File: src/rtl/syscall_unit.sv
// -----------------------------------------------------------------------------
// syscall_unit
//
// Runs the MIPS syscall services (print integer, print character, exit) for the
// pipelined CPU. The decode stage presents the request together with the
// already-forwarded $v0/$a0 values. ASCII output is streamed to a console sink
// over a valid/ready handshake. While a service is running, busy stalls
// fetch/decode.
//
// Optional feature: define SYSCALL_HEX_EN to add service 34 (print hex).
// That service prints "0x" followed by 8 lowercase hex digits.
//
// Ports:
//   clk            rising-edge clock
//   rst_n          asynchronous active-low reset
//   sig_syscall_d  decode stage holds a syscall
//   stall_d        decode stalled for another hazard; blocks accept
//   v0_val         forwarded $v0 (service number)
//   a0_val         forwarded $a0 (argument)
//   busy           stall request to the hazard unit
//   out_valid      out_data holds a byte for the sink
//   out_data       ASCII byte
//   out_ready      sink accepts the byte
//   halted         sticky, set by the exit service
//   bad_svc        one-cycle pulse for an unsupported service number
// -----------------------------------------------------------------------------
module syscall_unit (
    input  logic        clk,
    input  logic        rst_n,
    input  logic        sig_syscall_d,
    input  logic        stall_d,
    input  logic [31:0] v0_val,
    input  logic [31:0] a0_val,
    output logic        busy,
    output logic        out_valid,
    output logic [7:0]  out_data,
    input  logic        out_ready,
    output logic        halted,
    output logic        bad_svc
);

    typedef enum logic [2:0] {
        S_IDLE  = 3'd0,
        S_SIGN  = 3'd1,
        S_DIGIT = 3'd2,
        S_EMIT  = 3'd3,
        S_CHAR  = 3'd4,
        S_HALT  = 3'd5
`ifdef SYSCALL_HEX_EN
        , S_HEX = 3'd6
`endif
    } state_t;

    // Print-char only needs the low byte of the argument.
    // Print-hex needs the whole word.
`ifdef SYSCALL_HEX_EN
    localparam int ARG_W = 32;
`else
    localparam int ARG_W = 8;
`endif

    state_t             state_q, state_d;
    logic [ARG_W-1:0]   arg_q, arg_d;
    logic [31:0]        mag_q, mag_d;
    logic [3:0]         k_q, k_d;
    logic [3:0]         digit_q, digit_d;
    logic               started_q, started_d;
    logic               out_valid_q, out_valid_d;
    logic [7:0]         out_data_q, out_data_d;
    logic               halted_q, halted_d;
    logic               bad_svc_q, bad_svc_d;
`ifdef SYSCALL_HEX_EN
    logic [3:0]         hex_idx_q, hex_idx_d;
`endif

    logic               accept;
    logic               xfer;
    logic [31:0]        pow;

    // Decimal place values. The digit loop subtracts these from the magnitude.
    function automatic logic [31:0] pow10(input logic [3:0] k);
        logic [31:0] p;
        case (k)
            4'd0:    p = 32'd1;
            4'd1:    p = 32'd10;
            4'd2:    p = 32'd100;
            4'd3:    p = 32'd1000;
            4'd4:    p = 32'd10000;
            4'd5:    p = 32'd100000;
            4'd6:    p = 32'd1000000;
            4'd7:    p = 32'd10000000;
            4'd8:    p = 32'd100000000;
            4'd9:    p = 32'd1000000000;
            default: p = 32'd1;
        endcase
        return p;
    endfunction

`ifdef SYSCALL_HEX_EN
    // Byte number idx of "0x%08x".
    // Index 0 is '0', index 1 is 'x', indices 2..9 are the nibbles MSB first.
    function automatic logic [7:0] hex_char(input logic [31:0] a, input logic [3:0] idx);
        logic [3:0] nib;
        logic [7:0] c;
        case (idx)
            4'd2:    nib = a[31:28];
            4'd3:    nib = a[27:24];
            4'd4:    nib = a[23:20];
            4'd5:    nib = a[19:16];
            4'd6:    nib = a[15:12];
            4'd7:    nib = a[11:8];
            4'd8:    nib = a[7:4];
            default: nib = a[3:0];
        endcase
        if (idx == 4'd0)
            c = 8'h30;
        else if (idx == 4'd1)
            c = 8'h78;
        else if (nib < 4'd10)
            c = 8'h30 + {4'h0, nib};
        else
            c = 8'h57 + {4'h0, nib};    // 'a' - 10
        return c;
    endfunction
`endif

    assign accept = sig_syscall_d && !stall_d && (state_q == S_IDLE) && !halted_q;
    assign xfer   = out_valid_q && out_ready;
    assign pow    = pow10(k_q);

    always_comb begin
        state_d     = state_q;
        arg_d       = arg_q;
        mag_d       = mag_q;
        k_d         = k_q;
        digit_d     = digit_q;
        started_d   = started_q;
        out_valid_d = out_valid_q;
        out_data_d  = out_data_q;
        halted_d    = halted_q;
        bad_svc_d   = 1'b0;
`ifdef SYSCALL_HEX_EN
        hex_idx_d   = hex_idx_q;
`endif

        case (state_q)
            S_IDLE: begin
                if (accept) begin
                    arg_d = a0_val[ARG_W-1:0];
                    case (v0_val)
                        32'd1: begin
                            // The magnitude is computed here so that SIGN only
                            // has to wait for the '-' byte, if there is one.
                            // 0 - 0x80000000 wraps to 0x80000000, which is
                            // the correct unsigned magnitude.
                            state_d   = S_SIGN;
                            mag_d     = a0_val[31] ? (32'd0 - a0_val) : a0_val;
                            k_d       = 4'd9;
                            digit_d   = 4'd0;
                            started_d = 1'b0;
                            if (a0_val[31]) begin
                                out_valid_d = 1'b1;
                                out_data_d  = 8'h2D;
                            end
                        end
                        32'd11: begin
                            state_d     = S_CHAR;
                            out_valid_d = 1'b1;
                            out_data_d  = a0_val[7:0];
                        end
                        32'd10: begin
                            state_d  = S_HALT;
                            halted_d = 1'b1;
                        end
`ifdef SYSCALL_HEX_EN
                        32'd34: begin
                            state_d     = S_HEX;
                            out_valid_d = 1'b1;
                            out_data_d  = 8'h30;
                            hex_idx_d   = 4'd0;
                        end
`endif
                        default: bad_svc_d = 1'b1;
                    endcase
                end
            end

            S_SIGN: begin
                // If the '-' byte is pending, hold until it is taken.
                if (!out_valid_q || xfer) begin
                    out_valid_d = 1'b0;
                    state_d     = S_DIGIT;
                end
            end

            S_DIGIT: begin
                if (mag_q >= pow) begin
                    mag_d   = mag_q - pow;
                    digit_d = digit_q + 4'd1;
                end else if ((digit_q != 4'd0) || started_q || (k_q == 4'd0)) begin
                    // Leading zeros are skipped until the first non-zero digit.
                    // After that, interior zeros are printed.
                    // The units digit is always printed.
                    state_d     = S_EMIT;
                    out_valid_d = 1'b1;
                    out_data_d  = 8'h30 + {4'h0, digit_q};
                    started_d   = 1'b1;
                end else begin
                    k_d = k_q - 4'd1;
                end
            end

            S_EMIT: begin
                if (xfer) begin
                    out_valid_d = 1'b0;
                    if (k_q == 4'd0) begin
                        state_d = S_IDLE;
                    end else begin
                        k_d     = k_q - 4'd1;
                        digit_d = 4'd0;
                        state_d = S_DIGIT;
                    end
                end
            end

            S_CHAR: begin
                if (xfer) begin
                    out_valid_d = 1'b0;
                    state_d     = S_IDLE;
                end
            end

`ifdef SYSCALL_HEX_EN
            S_HEX: begin
                if (xfer) begin
                    if (hex_idx_q == 4'd9) begin
                        out_valid_d = 1'b0;
                        state_d     = S_IDLE;
                    end else begin
                        hex_idx_d  = hex_idx_q + 4'd1;
                        out_data_d = hex_char(arg_q, hex_idx_q + 4'd1);
                    end
                end
            end
`endif

            S_HALT: begin
                // Absorbing; only reset leaves.
            end

            default: begin
                state_d     = S_IDLE;
                out_valid_d = 1'b0;
            end
        endcase
    end

    always_ff @(posedge clk or negedge rst_n) begin
        if (!rst_n) begin
            state_q     <= S_IDLE;
            arg_q       <= '0;
            mag_q       <= 32'd0;
            k_q         <= 4'd0;
            digit_q     <= 4'd0;
            started_q   <= 1'b0;
            out_valid_q <= 1'b0;
            out_data_q  <= 8'h00;
            halted_q    <= 1'b0;
            bad_svc_q   <= 1'b0;
`ifdef SYSCALL_HEX_EN
            hex_idx_q   <= 4'd0;
`endif
        end else begin
            state_q     <= state_d;
            arg_q       <= arg_d;
            mag_q       <= mag_d;
            k_q         <= k_d;
            digit_q     <= digit_d;
            started_q   <= started_d;
            out_valid_q <= out_valid_d;
            out_data_q  <= out_data_d;
            halted_q    <= halted_d;
            bad_svc_q   <= bad_svc_d;
`ifdef SYSCALL_HEX_EN
            hex_idx_q   <= hex_idx_d;
`endif
        end
    end

    assign busy      = (state_q != S_IDLE) || halted_q;
    assign out_valid = out_valid_q;
    assign out_data  = out_data_q;
    assign halted    = halted_q;
    assign bad_svc   = bad_svc_q;

endmodule
File: config.mk
export PLATFORM = asap7
export DESIGN_NAME = syscall_unit
export DESIGN_NICKNAME = d
export VERILOG_FILES = /design/src/rtl/syscall_unit.sv
export SDC_FILE = /design/constraint.sdc
export NUM_CORES = 1
export LEC_CHECK = 0
export ABC_CLOCK_PERIOD_IN_PS = 750
export BUFFER_PORTS_ARGS = -buffer_cell BUFx4_ASAP7_75t_R
export CAP_MARGIN = 15
export CORE_MARGIN = 1
export CORE_UTILIZATION = 60
export CORNER = TC
export CTS_CLUSTER_SIZE = 25
export DETAILED_ROUTE_END_ITERATION = 12
export GPL_ROUTABILITY_DRIVEN = 0
export PLACE_DENSITY = 0.78
export SYNTH_ARGS = -nofsm -noshare
export SYNTH_HDL_FRONTEND = slang
export SYNTH_SLANG_ARGS = --single-unit
File: constraint.sdc
# times in ps, capacitances in fF
create_clock -name clk -period 750 [get_ports clk]
set_input_delay 112.5 -clock clk [delete_from_list [all_inputs] [get_ports clk]]
set_output_delay 112.5 -clock clk [all_outputs]
set_load 3 [all_outputs]
Yosys cells after proc, flatten, opt, wreduce, memory -nomap -nowiden
Memories as Yosys holds them, arrays and structs flattened. Cells that the tools add are included.

Add/sub/neg operators: 5. Magnitude comparators: 1. Eq/ne operators: 22. Mux-type cells: 47. Bitwise gates (word level): 1. Reduce and logical (&&, ||, !) cells: 27.

Operator list (count): $mux 32 (4); $eq 32x4->1 const B (2); $pmux 32 s2 (1); $mux 4 (11); $eq 32x1->1 const B (1); $ge 32x32->1 (1); $mux 8 (4); $pmux 8 s2 (2); $sub 1x32->32 const A (1); $sub 32x32->32 (1); $pmux 4 s3 (2); $mux 3 (6); $ne 2x2->1 const B (9); $pmux 3 s6 (1); $reduce_and 8->1 (2); $reduce_and 6->1 (2); $mux 1 (11); $pmux 3 s3 (1); $add 6x4->7 const A (1); $reduce_and 7->1 (1); $eq 3x2->1 const B (2); $eq 3x3->1 const B (2); $reduce_bool 3->1 (2); $pmux 1 s5 (1); 22 further kinds (32).

Register bits after elaboration: 55. Memory bits (read-only): 480. Input port bits: 69. Output and inout port bits: 12. Logic and storage cells: 113. Memories: 1.

Memory list: (no name shown) (depth 16, bits a word 30, read ports 1, clocked after memory_dff 0, write ports 0, line 83) `case (k)`.

Depth between registers and ports, before layout
Gate-level depths: netlist (run 1).

Depth after elaboration: 6. Depth in mapped cells: 15. Depth with buffers taken out: 13.

Worst setup path after synthesis (run 1)
Ideal clock, no wire load.

Kind: input -> register. Start point: in a0_val[0]. End point: reg mag_q[27]. Setup time: 21.2 ps. Arrival: 585.2 ps. Required time: 728.8 ps. Setup slack: 143.6 ps. Cell stages on the path: 11. Path buffers: 0. Cells stage by stage: OR5x1 -> OR5x1 -> OR5x1 -> OR3x1 -> OR5x1 -> OR3x1 -> OR3x1 -> OA21x2 -> XOR2x2 -> AO221x1 -> AO221x1.

Word-level cells in the longest chain between the ends: 5.

RTL lines: from (decl) (line 33) `input logic [31:0] a0_val,`; $sub 1x32->32 (line 157) `mag_d = a0_val[31] ? (32'd0 - a0_val) : a0_val;`; $mux 32 (line 157); $mux 32 (line 150) `case (v0_val)`; $mux 32 (line 148) `if (accept) begin`; $pmux 32 s2 (line 146) `case (state_q)`; to (signal assigned) (line 276) `mag_q <= mag_d;`; to (decl) (line 64) `logic [31:0] mag_q, mag_d;`.

No other way between the ends. The select of a mux whose other input is x is not followed. A chain may end at the register's enable or synchronous reset.

Worst setup path after layout (run 1)
Start point: reg k_q[1]. End point: reg mag_q[20].

Word-level cells in the longest chain between the ends: 4. Elaborated cells between the ends (all ways): 7. Classes of those cells: add/sub: 1; order compare: 1; eq/ne: 1; mux: 2; reduce/logical: 1; memory: 1.

RTL lines: from (decl) (line 65) `logic [3:0] k_q, k_d;`; from (signal assigned) (line 277) `k_q <= k_d;`; $mem_v2 16x30 *; $sub 32x32->32 or $ge 32x32->1 (tied branches) (line 198, 197); $mux 32 or $ne 2x2->1 (tied branches); $pmux 32 s2 or $reduce_and 4->1 (tied branches).

Every way passes the cells marked *; elsewhere a longest branch is shown, timed or not. The select of a mux whose other input is x is not followed.

==> run summary, run 1 <==
Crit path required time: 797 ps
Status: finished, final reports clean
Total CTS buffers: 5
Ports: 81
H-tree depth: 2
Final cell area excluding filler cells: 123 um2
Placed insts: 1147
Synthesized cell area: 113 um2
CTS Sinks: 55
Wire per inst: 2.39 um
Via count: 9833
Seq/Total Area, Yosys: 18.5%
Data arrival time of the critical path: 682 ps
Largest net degree at the start of global routing: 56
Vias in the first global route: 8497
Global route hottest layer: M2
Worst hold slack: 54.9 ps
Die width: 15.7 um
XOR/XNOR Fraction of Synth Area: 9.80%
Final max-slew violation count: 0
WS Path Type: reg2reg
RSZ-0062 raised after global routing: no
Critical Path Sink Type: flop
CP startpoint kind: flop
Critical path peak fanout: 18
Syn. warnings: 1
Slew margin rel.: 41.1%
Starting DRC count in detailed routing: 263
Routed wl M3: 1.32 mm
Routed WL: 2.76 mm
Fin crit share: 84.6%
Power density cells: 11800 nW/um2
Final setup margin: 115 ps
Clock Pin Slew Worst Setup and Hold Paths: 34 ps
GRT Overall Usage: 13.3%
Core area: 184 um2
PortBufs: 80
CTS tree: built
First-pass GRT wire length: 4.29 mm
Chip height: 15.7 um
Cell taking the most area after synthesis: DFFASRHQNx1
R2R cell count: 13
Clock skew: 6.45 ps
Max-Cap Viols: 0
# DRC: 0
Cells after Synth: 973
Seq cells post-synth: 55
DRT Pass-1 Iters: 6
Most frequent cell after synthesis: AO21x1
Hold Fails Final Rpt: 0
Adder-cell share of the synthesized area: 0.529%
Share of layout cells above drive strength 1: 35.9%
M2 usage: 33.2%
Hold Crit Class: reg2reg
Tot Pwr: 1.45 mW
Cts hold-fix bufs: 0
Peak supply drop: 0.00321 V
Main combinational cell family by area after synthesis: compound AO/OA/AOI/OAI gates
Pre-CTS WS: 83.4 ps
Grt M4 use: 3.19%
Via/cell ratio: 8.51
Worst Hold Depth: 1
Finished Layout Cells: 1155
Actual slew at the worst max-slew pin: 188 ps
Reg2Reg Launch Point: k_q[1]$_DFFE_PN0P_
Synth top area share: 18.5%
Placed Instance Area: 122 um2
Row cnt: 50
ANT cells: 0
Netlist cell types: 39
M4 WL: 389 um
Hold Crit Start: out_data[0]$_DFFE_PN0P_
Grt total ovfl: 0
CP Launch Point: k_q[1]$_DFFE_PN0P_
FMAX: 1.58 GHz
Avg Inst Size Synth: 0.116 um2
Setup TNS Final: 0 ps
Fin nets: 1124
Die ar.: 247 um2
Fraction of registers with async set/reset: 100%
Min cycle time layout: 635 ps
M2 Wirelength: 998 um
Leakage: 91.8 nW
Most frequent cells after synthesis: AO21x1, OA21x2, BUFx2
CTS Root Cell: BUFx4
M3 Use GR: 26.4%
Skew-Pair Late Insertion Delay: 64 ps
Max Buffers Root-to-Sink: 2
Post_cts resized: 0
Post-synthesis compound-gate area fraction: 35.7%
Synth Flop Type: DFFASRHQNx1
Final setup viols: 0
Dominant cells by area after synthesis: DFFASRHQNx1, XNOR2x2, AO21x1, OA21x2, NAND2x1
Initial Utilization: 61.2%
Post-route antenna net violation count: 0
Setup bufs post-CTS: 0
HPWL after DPL: 2.02 mm
Simple-gate share of the synthesized area: 27.9%
Layout Utilization: 66.7%
Syn-to-layout area delta: 8.96%
-- worst max-delay path: stages (launching register included) --
cell,delay (ps)
DFFASRHQNx1,120
NAND2x1,83
OR3x1,47
AO21x1,34
FAx1,28
AO221x1,45
AOI22x1,21
OA31x2,38
AO21x1,33
AOI221x1,45
XOR2x2,53
AND3x1,25
AO21x1,16
AO22x1,24
-- final cells by class --
type,instances,area [um2]
multi-input combinational,771,83.5
fill,1100,61.4
sequential,55,20.8
timing repair buffer,94,9.45
inverter,72,3.15
tap,100,2.92
tie,55,2.41
clock buffer,6,0.583
clock inverter,2,0.204
-- cell usage in the layout (no fill, tap or decap), drive strengths merged, types with 17 or more instances in the layout --
cell type and instances:
NOR2 28, AND2 56, OR3 60, AND3 57
TIEHI 55, OR2 17, AOI21 30, OA211 28
OAI21 21, AO21 100, NAND2 72, INV 74
XNOR2 55, OA21 85, OR4 21, BUF 100
DFFASRHQN 55, AO221 21
-- final timing paths --
kind	endpoint	slack (ps)
max in group asynchronous	out_data[5]$_DFFE_PN0P_	640
hold / removal	out_data[0]$_DFFE_PN0P_	55
setup reg to reg	mag_q[20]$_DFFE_PN0P_	115
min in group asynchronous	mag_q[21]$_DFFE_PN0P_	65
setup / recovery	mag_q[20]$_DFFE_PN0P_	115
hold reg to reg	out_data[0]$_DFFE_PN0P_	55
-- state kept, by name (all words and copies together), names as in the netlist --
| signal | cells |
|---|---|
| out_valid | 1 |
| state_q | 3 |
| k_q | 4 |
| halted | 1 |
| mag_q | 32 |
| digit_q | 4 |
| started_q | 1 |
| bad_svc | 1 |
| out_data | 8 |
-- kinds of logic after synthesis --
family / after synthesis
and+or+nand+nor: 345
xor gates and xnor gates: 69
adders and majority gates: 4
buffers and inverters: 146
other: 1
DFF: 55
AOI/OAI and AO/OA: 353
-- where the power goes --
part / switching (mW) / internal, mW / leakage [nW] / total (mW)
clock network: 0.0322 / 0.0152 / 0.921 / 0.0474
logic: 0.594 / 0.585 / 81.4 / 1.18
registers: 0.0822 / 0.139 / 9.49 / 0.221
total: 0.708 / 0.739 / 91.8 / 1.45
-- per-layer routing --
layer / share of wire [%] / vias to the layer above
M7: 0 / -
M6: 0 / 0
M5: 2.0 / 0
M4: 14 / 55
M3: 48 / 789
M2: 36 / 5356
M1: - / 3633
Note: power is estimated with default switching activity, not from simulation.
==> inputs of run 2 (changes only) <==
--- a/config.mk
+++ b/config.mk
@@ -5,7 +5,8 @@
 export SDC_FILE = /design/constraint.sdc
 export NUM_CORES = 1
 export LEC_CHECK = 0
-export ABC_CLOCK_PERIOD_IN_PS = 750
+export ABC_AREA = 1
+export ABC_CLOCK_PERIOD_IN_PS = 600
 export BUFFER_PORTS_ARGS = -buffer_cell BUFx4_ASAP7_75t_R
 export CAP_MARGIN = 15
 export CORE_MARGIN = 1
==> constraint.sdc (replaced) <==
# times in ps, capacitances in fF
create_clock -name clk -period 600 [get_ports clk]
set_input_delay 90 -clock clk [delete_from_list [all_inputs] [get_ports clk]]
set_output_delay 90 -clock clk [all_outputs]
set_load 3 [all_outputs]
==> run 2 against run 1 <==
Worst setup slack lost 79 ps. Highest routed layer is now M6. Largest power group is now registers. Register-to-register slack got worse by 79 ps. Largest cell class unchanged. Worst hold slack got worse by 16 ps.
==> run summary, run 2 <==
Netlist cell types: 39 (unchanged)
Power density cells: 1430 nW/um2 (-88%)
CP startpoint kind: flop
Hold Fails Final Rpt: 0 (unchanged)
RSZ-0062 raised after global routing: no
WS Path Type: reg2reg
Fill count: 1011 (-8.1%)
Fin crit share: 93.9% (+9.3 points)
Dominant cells by area after synthesis: DFFASRHQNx1, AOI21x1, OAI21x1, NAND2x1, NOR2x1
Wire per inst: 2.00 um (-16%)
Vias in the first global route: 7602 (-11%)
Routed WL: 2.36 mm (-15%)
CTS tree: built
Core area: 176 um2 (-4.7%)
Clock skew: 6.69 ps (+0.247 ps)
GRT Overall Usage: 12.5% (-0.83 points)
Total CTS buffers: 5 (unchanged)
Max-Cap Viols: 0 (unchanged)
CTS Sinks: 55 (unchanged)
Die width: 15.3 um (-2.6%)
Post_cts resized: 0 (unchanged)
Layout Utilization: 67.8% (+1.0 points)
Min cycle time layout: 564 ps (-71.2 ps)
Initial Utilization: 60.6% (-0.67 points)
Seq/Total Area, Yosys: 19.6% (+1.1 points)
FMAX: 1.77 GHz (+13%)
Synth Flop Type: DFFASRHQNx1
Ports: 81 (unchanged)
Worst hold slack: 39.1 ps (-15.8 ps)
Peak supply drop: 0.000843 V (-74%)
Most frequent cells after synthesis: INVx1, NAND2x1, NOR2x1
Reg with most FFs: mag_q
Cell taking the most area after synthesis: DFFASRHQNx1
Actual slew at the worst max-slew pin: 188 ps (-0.298 ps)
Fin nets: 1149 (+2.2%)
PortBufs: 80 (unchanged)
Via count: 8480 (-14%)
H-tree depth: 2 (unchanged)
Cts hold-fix bufs: 0 (unchanged)
Setup TNS Final: 0 ps (unchanged)
Most frequent cell after synthesis: INVx1
Adder-cell share of the synthesized area: 0.315% (-0.21 points)
Seq cells post-synth: 55 (unchanged)
R2R Setup Slk: 36 ps (-79 ps)
FF+latch area: 20.8 um2 (unchanged)
Grt total ovfl: 0 (unchanged)
Crit path required time: 642 ps (-154 ps)
M2 Wirelength: 974 um (-2.4%)
Syn. warnings: 1 (unchanged)
Syn-to-layout area delta: 11.9%
Final setup viols: 0 (unchanged)
Simple-gate share of the synthesized area: 34.3% (+6.4 points)
CTS Root Cell: BUFx4
Post-route antenna net violation count: 0 (unchanged)
Die ar.: 235 um2 (-5.0%)
DRT Pass-1 Iters: 3 (-3)
Starting DRC count in detailed routing: 174 (-34%)
Main combinational cell family by area after synthesis: simple AND/OR/NAND/NOR gates
Final setup margin: 36.3 ps (-78.8 ps)
Slew margin rel.: 41.2% (+0.093 points)
Most frequent cells in the layout: INVx1, NAND2x1, NOR2x1
Clock Pin Slew Worst Setup and Hold Paths: 33 ps (about the same)
Synth top area share: 19.6% (+1.1 points)
Row cnt: 49 (-2.0%)
ANT cells: 0 (unchanged)
Area of the multi-input gates: 76.2 um2 (-8.8%)
Chip height: 15.3 um (-2.6%)
Cells after Synth: 954 (-2.0%)
Avg Inst Size Synth: 0.112 um2 (-3.9%)
Critical path peak fanout: 7 (-11)
Leakage: 116 nW (+27%)
Routed wl M3: 993 um (-25%)
Largest net degree at the start of global routing: 56 (unchanged)
Max Buffers Root-to-Sink: 2 (unchanged)
Synthesized cell area: 106 um2 (-5.8%)
Final max-slew violation count: 0 (unchanged)
M4 WL: 350 um (-10%)
Pre-CTS WS: 45.0 ps (-38.4 ps)
Skew-Pair Late Insertion Delay: 64 ps (about the same)
Data arrival time of the critical path: 606 ps (-75 ps)
Critical Path Sink Type: flop
Fraction of registers with async set/reset: 100% (unchanged)
Status: finished, final reports clean
Setup bufs post-CTS: 0 (unchanged)
Hold Crit Class: in2async
# DRC: 0 (unchanged)
Most common cell after layout, fill and taps aside: INVx1
Max reg flops: 32 (unchanged)
XOR/XNOR Fraction of Synth Area: 5.42% (-4.4 points)
Share of layout cells above drive strength 1: 23.5% (-12 points)
Via/cell ratio: 7.20 (-15%)
First-pass GRT wire length: 3.74 mm (-13%)
HPWL after DPL: 1.96 mm (-3.2%)
Post-synthesis compound-gate area fraction: 31.5% (-4.2 points)
-- run 2: changes by cell type in the layout (fill, tap and decap cells not counted), moves of 32 or more --
cell / before / now
OA21x2: 85 / 46
INVx1: 72 / 150
AOI21x1: 30 / 90
OAI21x1: 21 / 85
AO21x1: 100 / 56
OR3x1: 60 / 11
NOR2x1: 28 / 102
XNOR2x2: 55 / 6
NAND2x1: 72 / 104
-- run 2: report_power, final --
part / internal (mW) / total, mW / switching, mW / leakage [nW]
clock: 0.0176 / 0.0526 / 0.0349 / 0.742
sequential: 0.0818 / 0.0818 / 0.000000000000247 / 10.3
combinational: 0.0169 / 0.0363 / 0.0193 / 105
-- run 2: cell families after synthesis --
kind of cell	count (synthesis)
AO/OA/AOI/OAI	303
XOR/XNOR	36
adder cells (fa/ha/maj)	2
buffers and inverters	183
flip-flops	55
other	1
AND/OR/NAND/NOR	374
-- run 2: per-stage QoR --
| stage | cells | power, mW | cell area (um2) |
|---|---|---|---|
| after floorplan | 1008 | 0.102 | 109 |
| after global placement | 1170 | 0.120 | 118 |
| after detailed placement | 1170 | 0.121 | 118 |
| after CTS | 1177 | 0.171 | 119 |
| after global routing | 1177 | 0.176 | 119 |
| final | 1177 | 0.171 | 119 |
-- run 2: final cells by class --
type | instances | share of cell area, %
tie cells | 55 | 2.02
clock buffers | 6 | 0.490
clock inverters | 1 | 0.0612
well taps | 98 | 2.40
flip-flops and latches | 55 | 17.5
multi-input cells | 715 | 64.0
inverters | 156 | 5.84
repair buffers | 91 | 7.71
-- run 2: final timing paths --
| path | startpoint | endpoint | cells after the start |
|---|---|---|---|
| max | k_q[1]$_DFFE_PN0P_ | out_data[2]$_DFFE_PN0P_ | 17 |
| min | rst_n | mag_q[26]$_DFFE_PN0P_ | 1 |
| max reg2reg | k_q[1]$_DFFE_PN0P_ | out_data[2]$_DFFE_PN0P_ | 17 |
| min reg2reg | started_q$_DFFE_PN0P_ | started_q$_DFFE_PN0P_ | 1 |
| max in group asynchronous | rst_n | mag_q[3]$_DFFE_PN0P_ | 1 |
| min in group clk | started_q$_DFFE_PN0P_ | started_q$_DFFE_PN0P_ | 1 |
-- run 2: worst max-delay path, cell delays in order (launching register included) --
cell         delay, ps
DFFASRHQNx1         91
BUFx3               36
INVx2               15
NAND2x1             32
NOR2x1              36
INVx1               26
NAND2x1             21
XOR2x2              45
NAND2x1             16
NOR2x1              18
NAND2x1             16
NOR2x1              15
OAI21x1             16
NAND3x1             31
OAI21x1             38
NAND2x1             36
INVx2               28
OAI21x1             18
-- run 2: per-layer routing --
layer / vias up / track usage, % / share of wire, %
M7: - / 0 / 0
M5: 2 / 1.98 / 1.5
M6: 0 / 0 / 0.042
M3: 560 / 21.3 / 42
M4: 34 / 5.07 / 15
M2: 4554 / 33.2 / 41
M1: 3330 / - / -
==> inputs of run 3 (changes only) <==
--- a/config.mk
+++ b/config.mk
@@ -8,14 +8,14 @@
 export ABC_AREA = 1
 export ABC_CLOCK_PERIOD_IN_PS = 600
 export BUFFER_PORTS_ARGS = -buffer_cell BUFx4_ASAP7_75t_R
-export CAP_MARGIN = 15
+export CAP_MARGIN = 20
 export CORE_MARGIN = 1
 export CORE_UTILIZATION = 60
 export CORNER = TC
 export CTS_CLUSTER_SIZE = 25
 export DETAILED_ROUTE_END_ITERATION = 12
 export GPL_ROUTABILITY_DRIVEN = 0
-export PLACE_DENSITY = 0.78
+export PLACE_DENSITY = 0.83
 export SYNTH_ARGS = -nofsm -noshare
 export SYNTH_HDL_FRONTEND = slang
 export SYNTH_SLANG_ARGS = --single-unit
==> run 3 against run 2 <==
Clock power rose by 12%. Combinational power about the same. Clock skew is 1.4 ps lower. Total power is 3.6% higher. Sequential power about the same. Register-to-register slack about the same. Die area unchanged. Global-route usage decreased by 0.35 points. Via count fell by 0.13%.
==> run summary, run 3 (synthesis gave the netlist of run 2 again) <==
Status: finished, final reports clean
WP buf/inv: 4 (unchanged)
Min cycle time layout: 564 ps (+0.00240 ps)
Clock Pin Slew Worst Setup and Hold Paths: 31 ps (-2 ps)
CP max stage cell: DFFASRHQNx1
Hold Crit Class: in2async
CTS tree: built
PortBufs: 80 (unchanged)
Cts hold-fix bufs: 0 (unchanged)
Largest net degree at the start of global routing: 56 (unchanged)
Core area: 176 um2 (unchanged)
Vias in the first global route: 7600 (-0.026%)
Most frequent cells in the layout: INVx1, NAND2x1, NOR2x1
Post_cts resized: 0 (unchanged)
CP most frequent cell: NAND2x1
DRT Pass-1 Iters: 4 (+1)
First-pass GRT wire length: 3.67 mm (-1.8%)
Max reg flops: 32 (unchanged)
Most common cell after layout, fill and taps aside: INVx1
CTS Sinks: 55 (unchanged)
Via count: 8469 (-0.13%)
Chip height: 15.3 um (unchanged)
Leakage: 117 nW (+0.18%)
Max Buffers Root-to-Sink: 2 (unchanged)
Skew-Pair Late Insertion Delay: 60 ps (-4 ps)
Crit-path leading delay family: simple AND/OR/NAND/NOR gates
Fin nets: 1150 (+0.087%)
Cell breakdown of the critical path: NAND2x2 -> NOR3x1 -> BUFx3 -> XOR2x2 -> NAND2x1 -> INVx2 -> NAND2x1 -> NOR2x1 -> INVx1 -> NOR2x1 -> OAI21x1 -> NAND3x1 -> OAI21x1 -> BUFx3 -> NAND2x1 -> OA21x2
Ports: 81 (unchanged)
Syn-to-layout area delta: 12.1%
Grt total ovfl: 0 (unchanged)
ANT cells: 0 (unchanged)
Power density cells: 1480 nW/um2 (+3.4%)
CP peak stage delay: 92 ps (about the same)
Starting DRC count in detailed routing: 149 (-14%)
WS Path Type: reg2reg
CP startpoint kind: flop
Post-route antenna net violation count: 0 (unchanged)
RSZ-0062 raised after global routing: no
CTS Root Cell: BUFx4
Wire per inst: 1.93 um (-3.7%)
Max-Cap Viols: 0 (unchanged)
Via/cell ratio: 7.18 (-0.30%)
Final max-slew violation count: 0 (unchanged)
Final setup viols: 0 (unchanged)
Actual slew at the worst max-slew pin: 163 ps (-24.9 ps)
Row cnt: 49 (unchanged)
Reg with most FFs: mag_q
Critical Path Sink Type: flop
Slew margin rel.: 49.0% (+7.8 points)
Tot Pwr: 0.177 mW (+3.6%)
Initial Utilization: 60.6% (unchanged)
HPWL after DPL: 1.92 mm (-1.8%)
H-tree depth: 2 (unchanged)
Share of layout cells above drive strength 1: 23.7% (+0.14 points)
Clock skew: 5.27 ps (-1.42 ps)
GRT Overall Usage: 12.1% (-0.35 points)
Die width: 15.3 um (unchanged)
Hold Fails Final Rpt: 0 (unchanged)
Worst hold slack: 43.9 ps (+4.75 ps)
Peak supply drop: 0.000920 V (+9.1%)
Crit path required time: 644 ps (about the same)
Routed WL: 2.27 mm (-3.6%)
Die ar.: 235 um2 (unchanged)
Setup bufs post-CTS: 0 (unchanged)
Setup TNS Final: 0 ps (unchanged)
Total CTS buffers: 5 (unchanged)
# DRC: 0 (unchanged)
FMAX: 1.77 GHz (about the same)
Data arrival time of the critical path: 607 ps (about the same)
Fin crit share: 93.9% (about the same)
Critical path peak fanout: 35 (+28)
-- run 3: cell types whose count changed in the layout (fill, tap and decap cells not counted), sizes merged --
cell	previous run	this run
BUF	97	100
INV	157	156
-- run 3: path summary, 6_finish.rpt --
path                       depth (start not counted)               startpoint                      end  slack (ps)
max                                               16       k_q[1]$_DFFE_PN0P_     mag_q[6]$_DFFE_PN0P_          36
min                                                1                    rst_n    mag_q[28]$_DFFE_PN0P_          44
max reg2reg                                       16       k_q[1]$_DFFE_PN0P_     mag_q[6]$_DFFE_PN0P_          36
min reg2reg                                        1  out_data[7]$_DFFE_PN0P_  out_data[7]$_DFFE_PN0P_          56
max in group asynchronous                          1                    rst_n   digit_q[2]$_DFFE_PN0P_         508
min in group clk                                   1  out_data[7]$_DFFE_PN0P_  out_data[7]$_DFFE_PN0P_          56
-- run 3: layout make-up --
type                    instances  area [um2]
multi-input cells             715        76.2
repair buffers                 92        9.21
clock buffers                   8       0.860
flip-flops and latches         55        20.8
well taps                      98        2.86
tie cells                      55        2.41
inverters                     156        6.95
fillers                       972        56.4
-- run 3: worst register-to-register path: cells and delay by family (launching register included) --
kind                      cells  stage delay, ps
AOI/OAI and AO/OA             3              61
buffers and inverters         4             125
xor gates and xnor gates      1              42
DFF                           1              92
and+or+nand+nor               8             227
-- run 3: power by group --
part	switching (mW)	total, mW	internal, mW
clock network	0.0332	0.0587	0.0255
registers	0.000000000000272	0.0818	0.0818
logic	0.0192	0.0362	0.0169
total	0.0525	0.177	0.124
-- run 3: metrics by stage --
stage / setup slack (ps) / cells / area (um2) / utilization (%)
after detailed placement: 55.7 / 1171 / 118 / 67.4
after global placement: 62.1 / 1171 / 118 / 67.4
after CTS: 48.9 / 1179 / 119 / 67.9
after floorplan: 132 / 1008 / 109 / -
after global routing: 24.1 / 1179 / 119 / 67.9
final: 36.3 / 1179 / 119 / 67.9
-- run 3: layer usage --
layer,vias up,global-route usage [%],wire (um),share of wire [%]
M1,3333,-,-,-
M2,4469,33.3,898,40
M3,635,21.4,976,43
M4,32,3.11,365,16
M5,0,1.67,31,1.4
M6,0,0,0,0
M7,-,0,0,0
